==> src/rtl/wash_sequencer.sv <==
// wash_sequencer: fill/wash/drain cycle controller with prescaled phase counter
// Ports: clk, reset (sync, active-high); start, abort, preset_sel[1:0] front panel;
//   comp_time, comp_time2 comparator match flags; count[7:0], control_preset[1:0]
//   to comparator; fill_valve, motor_on, drain_pump actuators; busy, done, fault status.
module wash_sequencer #(
   parameter int PRESCALE = 4
) (
   input  logic       clk,
   input  logic       reset,
   input  logic       start,
   input  logic       abort,
   input  logic [1:0] preset_sel,
   input  logic       comp_time,
   input  logic       comp_time2,
   output logic [7:0] count,
   output logic [1:0] control_preset,
   output logic       fill_valve,
   output logic       motor_on,
   output logic       drain_pump,
   output logic       busy,
   output logic       done,
   output logic       fault
);
   localparam int PW = $clog2(PRESCALE);
   typedef enum logic [2:0] {IDLE, FILL, WASH, DRAIN, DONE, FAULT} state_t;
   state_t state, next;
   logic [PW-1:0] pre;
   logic tick, phase;
   assign phase = state == FILL || state == WASH || state == DRAIN;
   assign tick = pre == PW'(PRESCALE - 1);
   always_comb begin
      next = state;
      case (state)
         IDLE:  next = abort ? IDLE : start ? FILL : IDLE;
         FILL:  next = abort ? DRAIN : (tick && comp_time2) ? WASH : FILL;
         WASH:  next = abort ? DRAIN : (tick && comp_time) ? DRAIN :
                       (tick && count == 8'hff) ? FAULT : WASH;
         DRAIN: next = (tick && comp_time2) ? DONE : DRAIN;
         DONE:  next = IDLE;
         FAULT: next = abort ? IDLE : FAULT;
         default: next = IDLE;
      endcase
   end
   // Leaving a state restarts the phase timer; FAULT keeps the saturated count visible.
   always_ff @(posedge clk) begin
      if (reset) begin
         state          <= IDLE;
         count          <= '0;
         pre            <= '0;
         control_preset <= '0;
      end else begin
         state <= next;
         if (state == IDLE && next == FILL) control_preset <= preset_sel;
         if (next != state) begin
            pre <= '0;
            if (next != FAULT) count <= '0;
         end else if (phase) begin
            pre <= tick ? '0 : pre + 1'b1;
            if (tick && count != 8'hff) count <= count + 8'd1;
         end
      end
   end
   assign fill_valve = state == FILL;
   assign motor_on   = state == WASH;
   assign drain_pump = state == DRAIN;
   assign busy       = phase || state == DONE;
   assign done       = state == DONE;
   assign fault      = state == FAULT;
endmodule

==> config.mk <==
export PLATFORM = asap7
export DESIGN_NAME = wash_sequencer
export DESIGN_NICKNAME = d
export VERILOG_FILES = /design/src/rtl/wash_sequencer.sv
export SDC_FILE = /design/constraint.sdc
export NUM_CORES = 1
export LEC_CHECK = 0
export ABC_AREA = 0
export BUFFER_PORTS_ARGS = -buffer_cell BUFx2_ASAP7_75t_R
export CORE_MARGIN = 1
export CORE_UTILIZATION = 45
export CORNER = BC
export CTS_CLUSTER_DIAMETER = 20
export CTS_CLUSTER_SIZE = 28
export DETAILED_ROUTE_END_ITERATION = 10
export HOLD_SLACK_MARGIN = 3.0
export PLACE_DENSITY = 0.8
export SLEW_MARGIN = 0
export SYNTH_ARGS = -nofsm -noshare
export SYNTH_HDL_FRONTEND = slang
export SYNTH_SLANG_ARGS = --single-unit
==> constraint.sdc <==
# times in ps, capacitances in fF
create_clock -name clk -period 330 [get_ports clk]
set_input_delay 33 -clock clk [delete_from_list [all_inputs] [get_ports clk]]
set_output_delay 33 -clock clk [all_outputs]
set_load 0.5 [all_outputs]
==> results of run 1 <==
==> metrics by stage <==
stage	total power [mW]	area [um^2]	hold slack (ps)	setup slack, ps
after floorplan	0.122	15.8	37.0	84.3
after global placement	0.127	17.8	39.3	59.3
after CTS	0.181	18.2	19.4	57.6
final	0.181	18.2	20.0	57.8
after global routing	0.186	18.2	18.8	48.8
after detailed placement	0.128	17.8	39.6	54.5
==> kinds of logic after synthesis <==
family / Yosys count / share of synthesized area (%)
flip-flops: 15 / 27.6
XOR/XNOR: 2 / 2.03
AND/OR/NAND/NOR: 57 / 33.5
AO/OA/AOI/OAI: 36 / 25.3
buffers and inverters: 28 / 11.5
==> worst max-delay path, stage by stage, from the launching register on <==
cell,delay [ps]
DFFHQNx1,55
OR4x2,43
OR5x1,53
NAND2x2,17
AO221x2,26
AO221x1,21
AO21x1,38
OAI22x1,15
==> where the power goes <==
group | internal, mW | total (mW) | switching [mW]
clock | 0.0326 | 0.0556 | 0.0229
combinational | 0.0227 | 0.0473 | 0.0246
sequential | 0.0728 | 0.0777 | 0.00487
total | 0.128 | 0.181 | 0.0524
==> path summary, 6_finish.rpt <==
kind / start / to / slack (ps)
worst max register to register: count[1] / count[0] / 58
worst min register to register: count[3] / count[3] / 39
worst max-delay path: count[1] / count[0] / 58
worst min-delay path: preset_sel[0] / control_preset[0] / 20
==> cells in the final DEF, fill, tap and decap left out, types with 2 or more instances in the layout <==
cell type   n
AND2x2      2
AND3x1      6
AO21x1     12
AO221x1     2
BUFx2      26
DFFHQNx1   15
INVx1      18
NAND2x1    11
NOR2x1     13
OA211x2     2
OA21x2      7
OAI21x1     8
OR3x1      12
OR4x1       5
OR4x2       2
OR5x1       3
==> flip-flops by register name, summed over array words and instances (netlist names) <==
signal	count
count	8
state	3
control_preset	2
pre	2
==> cell type report <==
class / instances / area, um^2
fill: 183 / 15.1
multi-input combinational: 95 / 9.64
sequential: 15 / 4.37
timing repair buffer: 24 / 1.76
tap: 42 / 1.22
inverter: 18 / 0.787
clock buffer: 4 / 0.452
==> per-layer routing <==
| metal | routed length, um | global-route usage (%) |
|---|---|---|
| M4 | 22 | 2.13 |
| M5 | 12 | 2.29 |
| M7 | 0 | 0 |
| M3 | 145 | 12.5 |
| M6 | 0 | 0 |
| M2 | 108 | 12.6 |
==> flow_summary.ini, run 1 <==
[drt]
drtAntennaViolNets = 0
routedWlPerCell_um = 1.45
viasPerCell = 6.30
drc_errors = 0
wirelength_um = 288
drt_first_pass_iters = 2
dr_total_vias = 1248
first_iter_violations = 43

[floorplanning]
initial_core_util_pct = 47.4
chipHeight_um = 7.93
fp.dieArea_um2 = 62.9
ios = 24
core-area_um2 = 33.4
fp.dieW_um = 7.93
rows = 21

[place]
dp_cells = 194
port_buffers = 23
gp_congestion = 0.477
dp_hpwl_um = 227

[power_and_ir_drop]
p_leak_nw = 11.1
ir_drop_uv = 5930
p_per_area_nw_per_um2 = 9900

[worst_setup_path]
crit_required_ps = 360
start_kind = register
crit_path_max_fanout = 8
crit_type = register to register
worstRegToRegCells = 7
arrival_ps = 302
endpoint_kind = register

[synth]
netlist_area_um2 = 15.8
ys_seq_area_share_pct = 27.6
synth_area_per_cell_um2 = 0.115
synth.area.top_cells = DFFHQNx1 (28%), NOR2x1 (7.2%), AO21x1 (6.6%), OR3x1 (6.6%), NAND2x1 (6.1%)
ys_seq_elements = 15
synth_commonest_cells = INVx1 (18), DFFHQNx1 (15), NOR2x1 (13), AO21x1 (12), OR3x1 (12)
synthDistinctLibCells = 28
synth.most_common_cell = INVx1
synth_largest_area_cell = DFFHQNx1
netlist.area_leader.share_pct = 27.6
synth_nets = 146
synthArstFlopShare_pct = 0
ys_warn_count = 1
yosys_most_used_dff = DFFHQNx1
synthCells = 138

[timing]
fin_crit_ps = 272
min_period_over_period_pct = 82.5
finalHoldViolations = 0
skew_ps = 2.73
fin_setup_tns_ps = 0
final_max_slew_viol_count = 0
setup-violations-final = 0
relSlewSlack_pct = 76.8
rsz0062_at_grt = false
timing.fmax_ghz = 3.67
tightest_slew_ps = 74.4

[final_layout]
finalNonFillerCells = 198
drive_above_1_share_pct = 30.8
area_delta_synth_final_pct = 15.2
antennaDiodeCount = 0
final_nets = 165
utilization_pct = 54.7

[clocking]
ctsResizeCount = 0
numCtsBuffers = 3
cts_tree = built
htreeDepth = 1
clockBufferDepth = 2
holdBufCountCts = 0
cts_setup_buffers = 0
cts.reportedPaths.clkPinSlew_ps = 21
cts.sinks = 15
clock_latency_ps = 32
cts_root_buf = BUFx2

[global_route]
grt-ovfl-total = 0
grt_pass1_wl_um = 485
grt_max_degree = 19
grt_usage_pct = 6.05
grt_pass1_vias = 1219

[worst_hold_path]
min_path_cells = 2
min_path_type = input port to register

[outcome]
status = completed

[run]
max_cap_violations = 0
(Power assumes the default switching activity.)
==> inputs of run 2 (changes only) <==
--- a/config.mk
+++ b/config.mk
@@ -14,7 +14,7 @@
 export CTS_CLUSTER_SIZE = 28
 export DETAILED_ROUTE_END_ITERATION = 10
 export HOLD_SLACK_MARGIN = 3.0
-export PLACE_DENSITY = 0.8
+export PLACE_DENSITY = 0.83
 export SLEW_MARGIN = 0
 export SYNTH_ARGS = -nofsm -noshare
 export SYNTH_HDL_FRONTEND = slang
==> constraint.sdc (replaced) <==
# times in ps, capacitances in fF
create_clock -name clk -period 250 [get_ports clk]
set_input_delay 25 -clock clk [delete_from_list [all_inputs] [get_ports clk]]
set_output_delay 25 -clock clk [all_outputs]
set_load 0.5 [all_outputs]
==> flow_summary.ini, run 2 (synthesis gave the netlist of run 1 again) <==
[clocking]
cts_root_buf = BUFx2
cts.sinks = 15
cts_setup_buffers = 0
clock_latency_ps = 31
cts_tree = built
ctsResizeCount = 0
numCtsBuffers = 3
clockBufferDepth = 2
cts.reportedPaths.clkPinSlew_ps = 19
htreeDepth = 1
holdBufCountCts = 0

[worst_setup_path]
crit_family = simple AND/OR/NAND/NOR gates
endpoint_kind = register
critPathBufInv = 1
start_kind = register
slowest_delay_ps = 51
crit_path_max_fanout = 8
crit_required_ps = 282
cp_cell_sequence = OR4x2, OR5x1, NAND2x2, AO221x2, AO221x1, AO21x1, BUFx6f, OAI22x1
arrival_ps = 264
crit_type = register to register
crit_slowest_cell = OR5x1

[final_layout]
largest_reg_flops = 8
top_regs = count x8, state x3
drive_above_1_share_pct = 34.9
utilization_pct = 57.0
antennaDiodeCount = 0
fill_cells = 192
largest-register = count
seqCellArea_um2 = 4.37
final_common_cell = BUFx2
final_nets = 175
area_delta_synth_final_pct = 20.1
mostFrequentLayoutCells = BUFx2 (27), INVx1 (18), DFFHQNx1 (15)
multi_input_area_um2 = 9.64

[drt]
viasPerCell = 6.20
routedWlPerCell_um = 1.47
drc_errors = 0
first_iter_violations = 18
drt_first_pass_iters = 2
wirelength_um = 306
drtAntennaViolNets = 0
dr_total_vias = 1290

[power_and_ir_drop]
total_power_mw = 0.220
p_comb_share_pct = 31.6
switching_power_mw = 0.0678
seq_power_share_pct = 46.0
switching_share_pct = 30.8
p_leak_nw = 12.3
ir_drop_uv = 6010
power.internal_mw = 0.153
p_per_area_nw_per_um2 = 11600
pwr-share-clk_pct = 22.3

[timing]
fin_setup_tns_ps = 0
rsz0062_at_grt = false
skew_ps = 1.81
finalHoldViolations = 0
timing.fmax_ghz = 4.31
relSlewSlack_pct = 78.2
setup-violations-final = 0
fin_crit_ps = 232
final_max_slew_viol_count = 0
min_period_over_period_pct = 92.9
tightest_slew_ps = 69.8

[global_route]
grt_max_degree = 19
grt_pass1_vias = 1233
grt_usage_pct = 6.48
grt_pass1_wl_um = 515
grt-ovfl-total = 0

[run]
max_cap_violations = 0

[floorplanning]
ios = 24
rows = 21
fp.dieArea_um2 = 62.9
initial_core_util_pct = 47.4
fp.dieW_um = 7.93
core-area_um2 = 33.4
chipHeight_um = 7.93

[place]
gp_congestion = 0.491
port_buffers = 23
dp_hpwl_um = 250

[worst_hold_path]
min_path_type = input port to register

[outcome]
status = completed
## run 2: cell count changes in the layout (fill, tap and decap cells not counted), sizes merged
cell	delta
BUF	+10
## run 2: final timing paths
path                      start           endpoint  slack [ps]  depth (start not counted)
setup / recovery       count[0]           count[0]          18                          8
hold / removal    preset_sel[0]  control_preset[0]          12                          2
setup reg to reg       count[0]           count[0]          18                          8
hold reg to reg        count[7]           count[7]          40                          1
## run 2: worst register-to-register path, stage delays in order (launching register included)
cell	delay, ps
DFFHQNx1	40
OR4x2	34
OR5x1	52
NAND2x2	18
AO221x2	26
AO221x1	21
AO21x1	16
BUFx6f	17
OAI22x1	10
## run 2: final cells by class
cell class	instances	area share (%)
inverters	18	4.14
multi-input cells	95	50.7
clock buffers	4	1.53
well taps	42	6.44
repair buffers	34	14.2
flip-flops and latches	15	23.0
## run 2: layer usage
| layer | vias up | wire [um] | global-route usage [%] |
|---|---|---|---|
| M1 | 532 | - | - |
| M2 | 675 | 110 | 13.0 |
| M3 | 73 | 152 | 13.6 |
| M4 | 10 | 36 | 2.55 |
| M5 | 0 | 7 | 2.36 |
| M6 | 0 | 0 | 0 |
| M7 | - | 0 | 0 |
## run 2: per-stage QoR
stage / cell area [um^2] / hold WS [ps] / setup slack (ps) / std cells
2_1_floorplan: 15.8 / 36.1 / 4.25 / 138
3_3_place_gp: 18.7 / 38.5 / 16.0 / 204
3_5_place_dp: 18.7 / 39.9 / 11.2 / 204
4_1_cts: 19.0 / 11.5 / 17.7 / 208
5_1_grt: 19.0 / 10.6 / 11.5 / 208
6_report: 19.0 / 12.0 / 17.8 / 208
## run 2: power by group through the flow
| stage | combinational (mW) | clock, mW | sequential (mW) |
|---|---|---|---|
| after global placement | 0.0688 | 0 | 0.105 |
| after global routing | 0.0725 | 0.0522 | 0.102 |
| after detailed placement | 0.0697 | 0 | 0.105 |
| after CTS | 0.0698 | 0.0501 | 0.101 |
| after floorplan | 0.0568 | 0 | 0.104 |
| final | 0.0697 | 0.0492 | 0.102 |
